<file path="src/rtl/vga_pkg.sv">
// Shared VGA timing constants (640x480 @ 60 Hz defaults) and coordinate width.
// Also holds a small window-membership helper used for the sync pulses.
package vga_pkg;

    localparam int COORD_W = 10;

    localparam int H_DISPLAY_DEF = 640;
    localparam int H_FRONT_DEF   = 16;
    localparam int H_SYNC_DEF    = 96;
    localparam int H_BACK_DEF    = 48;
    localparam int V_DISPLAY_DEF = 480;
    localparam int V_FRONT_DEF   = 10;
    localparam int V_SYNC_DEF    = 2;
    localparam int V_BACK_DEF    = 33;
    localparam int TICK_DIV_DEF  = 4;

    localparam int H_TOTAL = H_DISPLAY_DEF + H_FRONT_DEF + H_SYNC_DEF + H_BACK_DEF;
    localparam int V_TOTAL = V_DISPLAY_DEF + V_FRONT_DEF + V_SYNC_DEF + V_BACK_DEF;

    // True when pos lies in [lo, lo+len-1].
    function automatic logic in_window(input logic [COORD_W-1:0] pos, input int lo, input int len);
        return (int'(pos) >= lo) && (int'(pos) < lo + len);
    endfunction

endpackage

</file>
<file path="src/rtl/pixel_tick_gen.sv">
// Pixel-rate enable: free-running wrap counter, p_tick high on its last count.
// TICK_DIV must be a power of two so the counter wraps naturally.
module pixel_tick_gen #(
    parameter int TICK_DIV = 4
) (
    input  logic clk,
    input  logic reset_n,
    output logic p_tick
);

    localparam int TW = $clog2(TICK_DIV);
    localparam logic [TW-1:0] CNT_LAST = TW'(TICK_DIV - 1);

    logic [TW-1:0] cnt;

    always_ff @(posedge clk or negedge reset_n) begin
        if (!reset_n) begin
            cnt <= '0;
        end else begin
            cnt <= cnt + TW'(1);
        end
    end

    assign p_tick = (cnt == CNT_LAST);

endmodule

</file>
<file path="src/rtl/vga_sync.sv">
// VGA timing generator: horizontal/vertical counters advanced on p_tick,
// registered active-low syncs and a one-clock frame_start pulse.
module vga_sync
    import vga_pkg::*;
#(
    parameter int H_DISPLAY = H_DISPLAY_DEF,
    parameter int H_FRONT   = H_FRONT_DEF,
    parameter int H_SYNC    = H_SYNC_DEF,
    parameter int H_BACK    = H_BACK_DEF,
    parameter int V_DISPLAY = V_DISPLAY_DEF,
    parameter int V_FRONT   = V_FRONT_DEF,
    parameter int V_SYNC    = V_SYNC_DEF,
    parameter int V_BACK    = V_BACK_DEF,
    parameter int TICK_DIV  = TICK_DIV_DEF
) (
    input  logic               clk,
    input  logic               reset_n,
    output logic               hsync,
    output logic               vsync,
    output logic               video_on,
    output logic               p_tick,
    output logic [COORD_W-1:0] pixel_x,
    output logic [COORD_W-1:0] pixel_y,
    output logic               frame_start
);

    localparam int H_TOT = H_DISPLAY + H_FRONT + H_SYNC + H_BACK;
    localparam int V_TOT = V_DISPLAY + V_FRONT + V_SYNC + V_BACK;
    localparam logic [COORD_W-1:0] H_LAST = COORD_W'(H_TOT - 1);
    localparam logic [COORD_W-1:0] V_LAST = COORD_W'(V_TOT - 1);

    logic [COORD_W-1:0] h_cnt;
    logic [COORD_W-1:0] v_cnt;
    logic [COORD_W-1:0] h_next;
    logic [COORD_W-1:0] v_next;
    logic               h_wrap;
    logic               v_wrap;

    pixel_tick_gen #(
        .TICK_DIV(TICK_DIV)
    ) u_tick (
        .clk    (clk),
        .reset_n(reset_n),
        .p_tick (p_tick)
    );

    always_comb begin
        h_wrap = (h_cnt == H_LAST);
        v_wrap = (v_cnt == V_LAST);
        h_next = h_cnt;
        v_next = v_cnt;
        if (p_tick) begin
            h_next = h_wrap ? '0 : h_cnt + COORD_W'(1);
            if (h_wrap) begin
                v_next = v_wrap ? '0 : v_cnt + COORD_W'(1);
            end
        end
    end

    // Syncs are decoded from the next-state counters so they change on the
    // same edge as pixel_x/pixel_y while still coming straight from flops.
    always_ff @(posedge clk or negedge reset_n) begin
        if (!reset_n) begin
            h_cnt       <= '0;
            v_cnt       <= '0;
            hsync       <= 1'b1;
            vsync       <= 1'b1;
            frame_start <= 1'b0;
        end else begin
            h_cnt       <= h_next;
            v_cnt       <= v_next;
            hsync       <= !in_window(h_next, H_DISPLAY + H_FRONT, H_SYNC);
            vsync       <= !in_window(v_next, V_DISPLAY + V_FRONT, V_SYNC);
            frame_start <= p_tick && h_wrap && v_wrap;
        end
    end

    assign pixel_x  = h_cnt;
    assign pixel_y  = v_cnt;
    assign video_on = (int'(h_cnt) < H_DISPLAY) && (int'(v_cnt) < V_DISPLAY);

endmodule
</file>
<file path="config.mk">
export PLATFORM = ihp-sg13g2
export DESIGN_NAME = vga_sync
export DESIGN_NICKNAME = d
export VERILOG_FILES = /design/src/rtl/vga_pkg.sv /design/src/rtl/pixel_tick_gen.sv /design/src/rtl/vga_sync.sv
export SDC_FILE = /design/constraint.sdc
export NUM_CORES = 1
export LEC_CHECK = 0
export BUFFER_PORTS_ARGS = -buffer_cell sg13g2_buf_2
export CAP_MARGIN = 20
export CORE_MARGIN = 24
export CORE_UTILIZATION = 54
export CTS_CLUSTER_DIAMETER = 120
export DETAILED_ROUTE_END_ITERATION = 7
export PLACE_DENSITY = 0.81
export SYNTH_ARGS = -nofsm -noshare
export SYNTH_HDL_FRONTEND = slang
export SYNTH_SLANG_ARGS = --single-unit
</file>
<file path="constraint.sdc">
create_clock -name clk -period 1.6 [get_ports clk]
set_input_delay 0.16 -clock clk [delete_from_list [all_inputs] [get_ports clk]]
set_output_delay 0.16 -clock clk [all_outputs]
set_load 0.005 [all_outputs]
</file>
# Word level (Yosys, flattened, before mapping)
# Index checks and enable logic that the tools add are counted.
[classes]
shifts = 0
addsub = 3
bitwise_logic = 0
mux = 5
eq_ne = 3
n_div = 0
mul = 0
n_lt_le_gt_ge = 6
reduce_logical = 7
[ops]
columns = ["operator", "count"]
rows = [
  ["$mux 10", 5],
  ["$add 10x1->10 const B", 2],
  ["$eq 10x10->1 const B", 2],
  ["$lt 10x10->1 const B", 2],
  ["$lt 10x9->1 const B", 2],
  ["$ge 10x10->1 const B", 1],
  ["$ge 10x9->1 const B", 1],
  ["$logic_and 1x1->1", 5],
  ["$add 2x1->2 const B", 1],
  ["$eq 2x2->1 const B", 1],
  ["$logic_not 1->1", 2],
]
[totals]
latchBits = 0
elab_cells = 30
mem_bits_rw = 0
input_bits = 2
register_bits = 25
out_inout_bits = 25
romBits = 0
mem_count = 0

# Depth between registers and ports, before layout
# Gate-level depths: netlist of the first run.
[depth]
depth_word = 7
ltp_mapped = 6
ltp_nobuf = 5

# Cells and area by module
# From an unflattened synthesis of the first run, not the netlist that was laid out.
[unflattened]
hier_cells = 124
hier_area_um2 = 2235.3
[by_module_without_submodules]
columns = ["module", "seq_area_each_um2", "instances", "cells_per_inst", "area_each_um2"]
rows = [
  ["vga_sync", 1126.7, 1, 119, 2108.3],
  ["pixel_tick_gen", 98.0, 1, 5, 127.0],
]

# Worst setup path before layout of the first run
# OpenSTA, ideal clock, no wires.
[synth_path]
path_kind = "flip-flop to flip-flop"
start = "register u_tick.cnt[0]"
end = "register vsync"
path_buffers = 1
path_stages_with_launch = 7
setup_time_ns = 0.120
arrival_ns = 1.101
period_less_slack_ns = 1.221
slack_ns = 0.379
required_time_ns = 1.480
path_cell_list = "dfrbpq_1 > and4_2 > and4_1 > buf_8 > and4_1 > mux2_1 > and4_1"
[synth_via]
elab_chain_cells = 5
elab_cells_between_ends = 6
cone_classes = "order compare (2); eq/ne (1); mux (1); reduce/logical (2)"
[synth_lines]
columns = ["item", "line_no", "rtl"]
rows = [
  ["from (decl)", "pixel_tick_gen.sv:14", "logic [TW-1:0] cnt;"],
  ["from (signal assigned)", "pixel_tick_gen.sv:20", "cnt <= cnt + TW'(1);"],
  ["$eq 2x2->1 (*)", "pixel_tick_gen.sv:24", "assign p_tick = (cnt == CNT_LAST);"],
  ["$mux 10 (*)", "vga_sync.sv:52", "if (p_tick) begin"],
  ["$ge 10x9->1 or $lt 10x9->1 (tied branches)", "vga_pkg.sv:22", "return (int'(pos) >= lo) && (int'(pos) < lo + len);"],
  ["$logic_and 1x1->1 (*)", "vga_pkg.sv:22", ""],
  ["$logic_not 1->1 (*)", "vga_sync.sv:73", "vsync <= !in_window(v_next, V_DISPLAY + V_FRONT, V_SYNC);"],
  ["to (signal assigned)", "vga_sync.sv:73", ""],
  ["to (decl)", "vga_sync.sv:19", "output logic vsync,"],
]
# Every way passes the cells marked *; elsewhere a longest branch is shown, timed or not.

# Final worst setup path of the first run
# Ends and elaborated chain as after synthesis.

==> results of run 1 <==
## per-layer routing
metal,vias up,routed length (um)
Metal3,29,1810
Metal1,530,-
Metal2,467,2130
Metal5,-,0
Metal4,0,139
## cells in the final DEF (no fill, tap or decap), drive strengths merged, types with 3 or more instances in the layout
| master | Yosys | final |
|---|---|---|
| and4 | 6 | 6 |
| nand3 | 7 | 7 |
| o21ai | 4 | 4 |
| and2 | 5 | 5 |
| nor2 | 7 | 7 |
| nand4 | 6 | 6 |
| xor2 | 7 | 7 |
| xnor2 | 6 | 6 |
| a21oi | 5 | 5 |
| nor2b | 8 | 8 |
| nand2 | 10 | 10 |
| nor3 | 4 | 4 |
| and3 | 3 | 3 |
| dfrbpq | 25 | 25 |
| a221oi | 3 | 3 |
| inv | 9 | 12 |
| buf | 2 | 37 |
## area by class of cell
| type | count | area, um2 | share of cell area (%) |
|---|---|---|---|
| clock inverters | 3 | 16.3 | 0.637 |
| repair buffers | 32 | 279 | 10.9 |
| clock buffers | 5 | 45.4 | 1.77 |
| flip-flops and latches | 25 | 1220 | 47.8 |
| inverters | 9 | 49.0 | 1.91 |
| multi-input cells | 88 | 947 | 37.0 |
## synth_stat cells
master     n
a21o_1     1
a21oi_1    5
a221oi_1   3
a22oi_1    1
and2_1     3
and2_2     2
and3_1     3
and4_1     5
and4_2     1
buf_1      1
buf_8      1
dfrbpq_1  25
inv_1      9
mux2_1     1
nand2_1   10
nand3_1    7
nand4_1    6
nor2_1     6
nor2_2     1
nor2b_1    8
nor3_1     3
nor3_2     1
nor4_1     2
o21ai_1    4
or2_1      1
or3_1      1
xnor2_1    6
xor2_1     7
## critical path: cells and delay by family, from the launching register on
kind	cells	cell delay (ps)
flops	1	230
mux	1	120
simple gates	4	880
## where the power goes
part | internal, W | switching [W]
Clock | 0.0000683 | 0.000126
Sequential | 0.000827 | 0
Combinational | 0.00000177 | 0.00000790
Total | 0.000897 | 0.000133
## how the worst min path moves through the flow
| stage | from | to | slack [ps] | depth (start not counted) |
|---|---|---|---|---|
| global route | reset_n | pixel_y[9] | 170 | 1 |
| global placement | u_tick.cnt[0] | u_tick.cnt[0] | 270 | 1 |
| floorplan | reset_n | frame_start | 260 | 0 |
| detailed placement | u_tick.cnt[1] | u_tick.cnt[1] | 280 | 1 |
| CTS | reset_n | pixel_y[9] | 180 | 1 |
| finish | reset_n | pixel_y[9] | 190 | 1 |
## per-stage QoR
| stage | hold slack, ps | cell area, um2 | util (%) |
|---|---|---|---|
| 2_1_floorplan | 256 | 2250 | - |
| 3_3_place_gp | 268 | 2500 | 64.3 |
| 3_5_place_dp | 282 | 2500 | 64.3 |
| 4_1_cts | 185 | 2560 | 65.9 |
| 5_1_grt | 171 | 2560 | 65.9 |
| 6_report | 191 | 2560 | 65.9 |
## sequential cells by signal (all words and copies together), names as in the netlist
signal	flops
vsync	1
pixel_y	10
hsync	1
pixel_x	10
u_tick.cnt	2
frame_start	1
## kinds of logic (layout without fill, tap and decap cells)
logic type | Yosys count | count (layout) | synth area share (%)
AOI/OAI and AO/OA | 14 | 14 | 6.61
buffers and inverters | 11 | 49 | 3.55
xor gates and xnor gates | 13 | 13 | 8.38
DFF | 25 | 25 | 54.4
muxes | 1 | 1 | 0.806
and+or+nand+nor | 60 | 60 | 26.3
==> results.sh, run 1 <==
export IMPL_arrival_ps=1440
export IMPL_crit_required_ps=1680
export IMPL_antenna_found_initial=0
export IMPL_seq_area_frac_synth_pct=54.4
export IMPL_ant_nets=0
export IMPL_max_freq_mhz=737
export IMPL_design_core_area_um2=3890
export IMPL_endpoint="vsync"
export IMPL_wl_um=4080
export IMPL_relSlewSlack_pct=89.3
export IMPL_synth_area_leaders="dfrbpq_1, xor2_1, xnor2_1"
export IMPL_status="complete, no violations"
export IMPL_start_util_pct=57.9
export IMPL_cts_setup_buffers=0
export IMPL_power_leakage_nw=92.0
export IMPL_fin_crit_ps=1360
export IMPL_setup_viol=0
export IMPL_cts_made_buffers=5
export IMPL_drt_initial_drc_count=73
export IMPL_grt_pass1_wl_um=6520
export IMPL_first_pass_iters=4
export IMPL_layout_nets=163
export IMPL_diodes=0
export IMPL_area_growth_pct=13.8
export IMPL_metal3_usage_pct=7.42
export IMPL_cts_hold_buffers=0
export IMPL_maxSlewViolCount=0
export IMPL_hold_violations=0
export IMPL_synthesis_area_um2=2250
export IMPL_die_y_um=113
export IMPL_cts_tree="done"
export IMPL_row_count=16
export IMPL_drc=0
export IMPL_synth_yosys_warnings=1
export IMPL_rr_worst_depth=5
export IMPL_drive_above_1_share_pct=22.2
export IMPL_start_kind="flip-flop"
export IMPL_grt_usage_pct=4.79
export IMPL_crit_start="u_tick.cnt[0]"
export IMPL_top_usage_layer="Metal2"
export IMPL_yosys_area_top_type="dfrbpq_1"
export IMPL_placedCellCount=154
export IMPL_use_metal4_pct=0
export IMPL_synth_top_cell_area_share_pct=54.4
export IMPL_power_per_cell_area_nw_per_um2=402
export IMPL_ir_drop_mv=2.74
export IMPL_routedWlPerCell_um=25.2
export IMPL_clk_latency_ps=200
export IMPL_clk_pin_slew_ps=70
export IMPL_grt_overflow=0
export IMPL_post_route_period_util_pct=84.8
export IMPL_netlist_instances=124
export IMPL_num_vias=1026
export IMPL_cts_root_buf="buf_2"
export IMPL_drv_cap=0
export IMPL_dp_hpwl_um=3250
export IMPL_grt_pass1_vias=1033
export IMPL_r2r_slack_ps=240
export IMPL_hp_class="in -> async"
export IMPL_critical_path_most_common_cell="and4_1"
export IMPL_final_setup_worst_slack_ps=243
export IMPL_fillers=214
export IMPL_critPathMaxStageDelay_ps=260
export IMPL_drv_fanout=0
export IMPL_path_cells="and4_2, and4_1, and4_1, mux2_1, and4_1"
export IMPL_skew_ps=7.65
export IMPL_worst_pin_slew_ps=269
export IMPL_port_buffers=26
export IMPL_synth_nets=126
export IMPL_drt_vias_per_instance=6.33
export IMPL_crit_fanout=7
export IMPL_place_congestion=0.498
export IMPL_numClockSinks=25
export IMPL_tap_cells=0
export IMPL_endpoint_kind="flip-flop"
export IMPL_io_pins=27
export IMPL_crit_type="reg -> reg"
export IMPL_cts_path_max_buffers=2
export IMPL_final_cells=162
export IMPL_r2r_start="u_tick.cnt[0]"
export IMPL_ys_ff_latch=25
export IMPL_worst_path_max_delay_cell="and4_1"
export IMPL_rr_endpoint="vsync"
export IMPL_pre_cts_slack_ps=283
export IMPL_metal2_usage_pct=12.3
export IMPL_rsz0062_at_grt="false"
export IMPL_htree_levels=2
export IMPL_avgSynthCellArea_um2=18.2
export IMPL_fp_dieW_um=113
export IMPL_synth_cell_types=28
export IMPL_post_cts_resized=0
export IMPL_die_area_um2=12700
export IMPL_grt_max_degree=9
export IMPL_p_total_w=0.00103
export IMPL_fin_tns_setup_ps=0
Power figures use the tool's default switching activity.
==> run 2, diff against run 1 <==
Settings changed: CORE_UTILIZATION 54 to 49, PLACE_DENSITY 0.81 to 0.78.
Clock period 1.6 ns to 1.1 ns, I/O delays scaled along.
==> run 2 against run 1 <==
Against the previous run:
- the flow now finishes with violations (setup timing)
- sequential power increased by 45%
- design area increased by 15%
- die area increased by 5.8%
- maximum frequency increased by 17%
- first-iteration DRC count increased by 32%
- utilization increased by 1.9 points
- non-clock buffer count increased by 42
- clock power increased by 48%
- total power increased by 46%
- critical endpoint unchanged
- largest power group unchanged
- highest routed layer unchanged
==> results.sh, run 2 (synthesis results as in run 1) <==
export IMPL_layout_nets=205
export IMPL_placed_cell_area_um2=2720
export IMPL_setup_viol=9
export IMPL_numClockSinks=25
export IMPL_layout_common_cells="buf_1, buf_2, dfrbpq_1, inv_1, nand2_1"
export IMPL_die_y_um=116
export IMPL_crit_type="reg -> reg"
export IMPL_port_buffers=26
export IMPL_cts_path_max_buffers=2
export IMPL_fin_crit_ps=1160
export IMPL_fin_area_um2=2940
export IMPL_cts_hold_buffers=0
export IMPL_drive_above_1_share_pct=27.9
export IMPL_status="complete, but fails checks"
export IMPL_clk_pin_slew_ps=70
export IMPL_tap_cells=0
export IMPL_path_cells="and4_2, and4_1, nand4_1, a22oi_1, and4_1"
export IMPL_grt_overflow=0
export IMPL_fp_dieW_um=116
export IMPL_row_count=17
export IMPL_drt_vias_per_instance=6.02
export IMPL_wl_um=4840
export IMPL_drv_fanout=0
export IMPL_antenna_found_initial=0
export IMPL_start_util_pct=51.8
export IMPL_start_kind="flip-flop"
export IMPL_max_freq_mhz=862
export IMPL_r2r_start="pixel_x[0]"
export IMPL_rsz0062_at_grt="true"
export IMPL_endpoint_kind="flip-flop"
export IMPL_num_vias=1229
export IMPL_ant_nets=0
export IMPL_htree_levels=2
export IMPL_routedWlPerCell_um=23.7
export IMPL_grt_pass1_vias=1164
export IMPL_grt_pass1_wl_um=7570
export IMPL_drt_initial_drc_count=96
export IMPL_final_common_cell="buf_1"
export IMPL_power_per_cell_area_nw_per_um2=511
export IMPL_clk_latency_ps=200
export IMPL_power_leakage_nw=102
export IMPL_critPathMaxStageDelay_ps=200
export IMPL_place_congestion=0.508
export IMPL_diodes=0
export IMPL_design_core_area_um2=4350
export IMPL_cts_made_buffers=5
export IMPL_arrival_ps=1250
export IMPL_dp_hpwl_um=3640
export IMPL_worst_pin_slew_ps=275
export IMPL_die_area_um2=13400
export IMPL_skew_ps=7.64
export IMPL_hp_class="in -> async"
export IMPL_crit_fanout=4
export IMPL_rr_endpoint="vsync"
export IMPL_drc=0
export IMPL_post_route_period_util_pct=105
export IMPL_io_pins=27
export IMPL_area_growth_pct=30.8
export IMPL_r2r_slack_ps=-60
export IMPL_hold_violations=0
export IMPL_grt_usage_pct=5.00
export IMPL_crit_required_ps=1190
export IMPL_ir_drop_mv=4.72
export IMPL_critical_path_most_common_cell="and4_1"
export IMPL_first_pass_iters=4
export IMPL_maxSlewViolCount=0
export IMPL_drv_cap=0
export IMPL_grt_max_degree=9
export IMPL_worst_path_max_delay_cell="dfrbpq_2"
export IMPL_cts_root_buf="buf_2"
export IMPL_relSlewSlack_pct=89.0
export IMPL_rr_worst_depth=5
export IMPL_cts_tree="done"
export IMPL_final_setup_worst_slack_ps=-59.9
export IMPL_pre_cts_slack_ps=-44.2
export IMPL_violations="setup timing"
run 2: cell types whose count changed in the layout (fill, tap and decap cells not counted), moves of 3 or more:
cell      delta
a21oi_1      -3
dfrbpq_2     +3
a21oi_2      +3
dfrbpq_1     -3
buf_1       +34
buf_2        +6
run 2: how the worst max path moves through the flow:
stage	endpoint	startpoint	depth (start not counted)	slack, ps
2_1_floorplan	vsync	pixel_x[0]	6	-40
3_3_place_gp	vsync	u_tick.cnt[1]	5	5
3_5_place_dp	pixel_y[8]	u_tick.cnt[1]	6	-40
4_1_cts	vsync	pixel_x[0]	5	-50
5_1_grt	hsync	pixel_x[0]	7	-150
6_report	vsync	pixel_x[0]	5	-60
run 2: critical path: cells and delay by family, from the launching register on:
family           cells  cell delay [ps]
flip-flops           1              200
AND/OR/NAND/NOR      4              720
AO/OA/AOI/OAI        1              140
run 2: what timing repair did:
item                       4_1_cts  5_1_grt
pin swaps                        7       15
setup endpoints to repair        8       15
setup buffers                    2       11
cloned                           0        0
gates resized for setup          4       15
run 2: metal layers:
layer | up-vias | routed length [um] | global-route usage, %
Metal1 | 613 | - | -
Metal2 | 563 | 2440 | 12.8
Metal3 | 53 | 2060 | 7.67
Metal4 | 0 | 341 | 0.171
Metal5 | - | 0 | 0
run 2: metrics by stage:
| step | TNS [ps] | hold slack (ps) | instances | utilization, % | power (W) |
|---|---|---|---|---|---|
| floorplan | -49.9 | 207 | 124 | - | 0.00123 |
| global placement | 0 | 292 | 183 | 62.5 | 0.00124 |
| detailed placement | -150 | 299 | 183 | 62.5 | 0.00124 |
| CTS | -184 | 129 | 193 | 64.7 | 0.00151 |
| global route | -1350 | 104 | 204 | 67.7 | 0.00155 |
| finish | -296 | 142 | 204 | 67.7 | 0.00150 |
run 2: final cells by class:
type                       count  area, um2
multi-input combinational     88        992
clock buffer                   5       45.4
inverter                       9       50.8
fill                         223       1400
clock inverter                 3       16.3
sequential                    25       1230
timing repair buffer          74        610
run 2: report_power, final:
part,switching (W),internal (W)
clock network,0.000187,0.0000996
registers,0,0.00120
logic,0.0000119,0.00000307
total,0.000199,0.00130
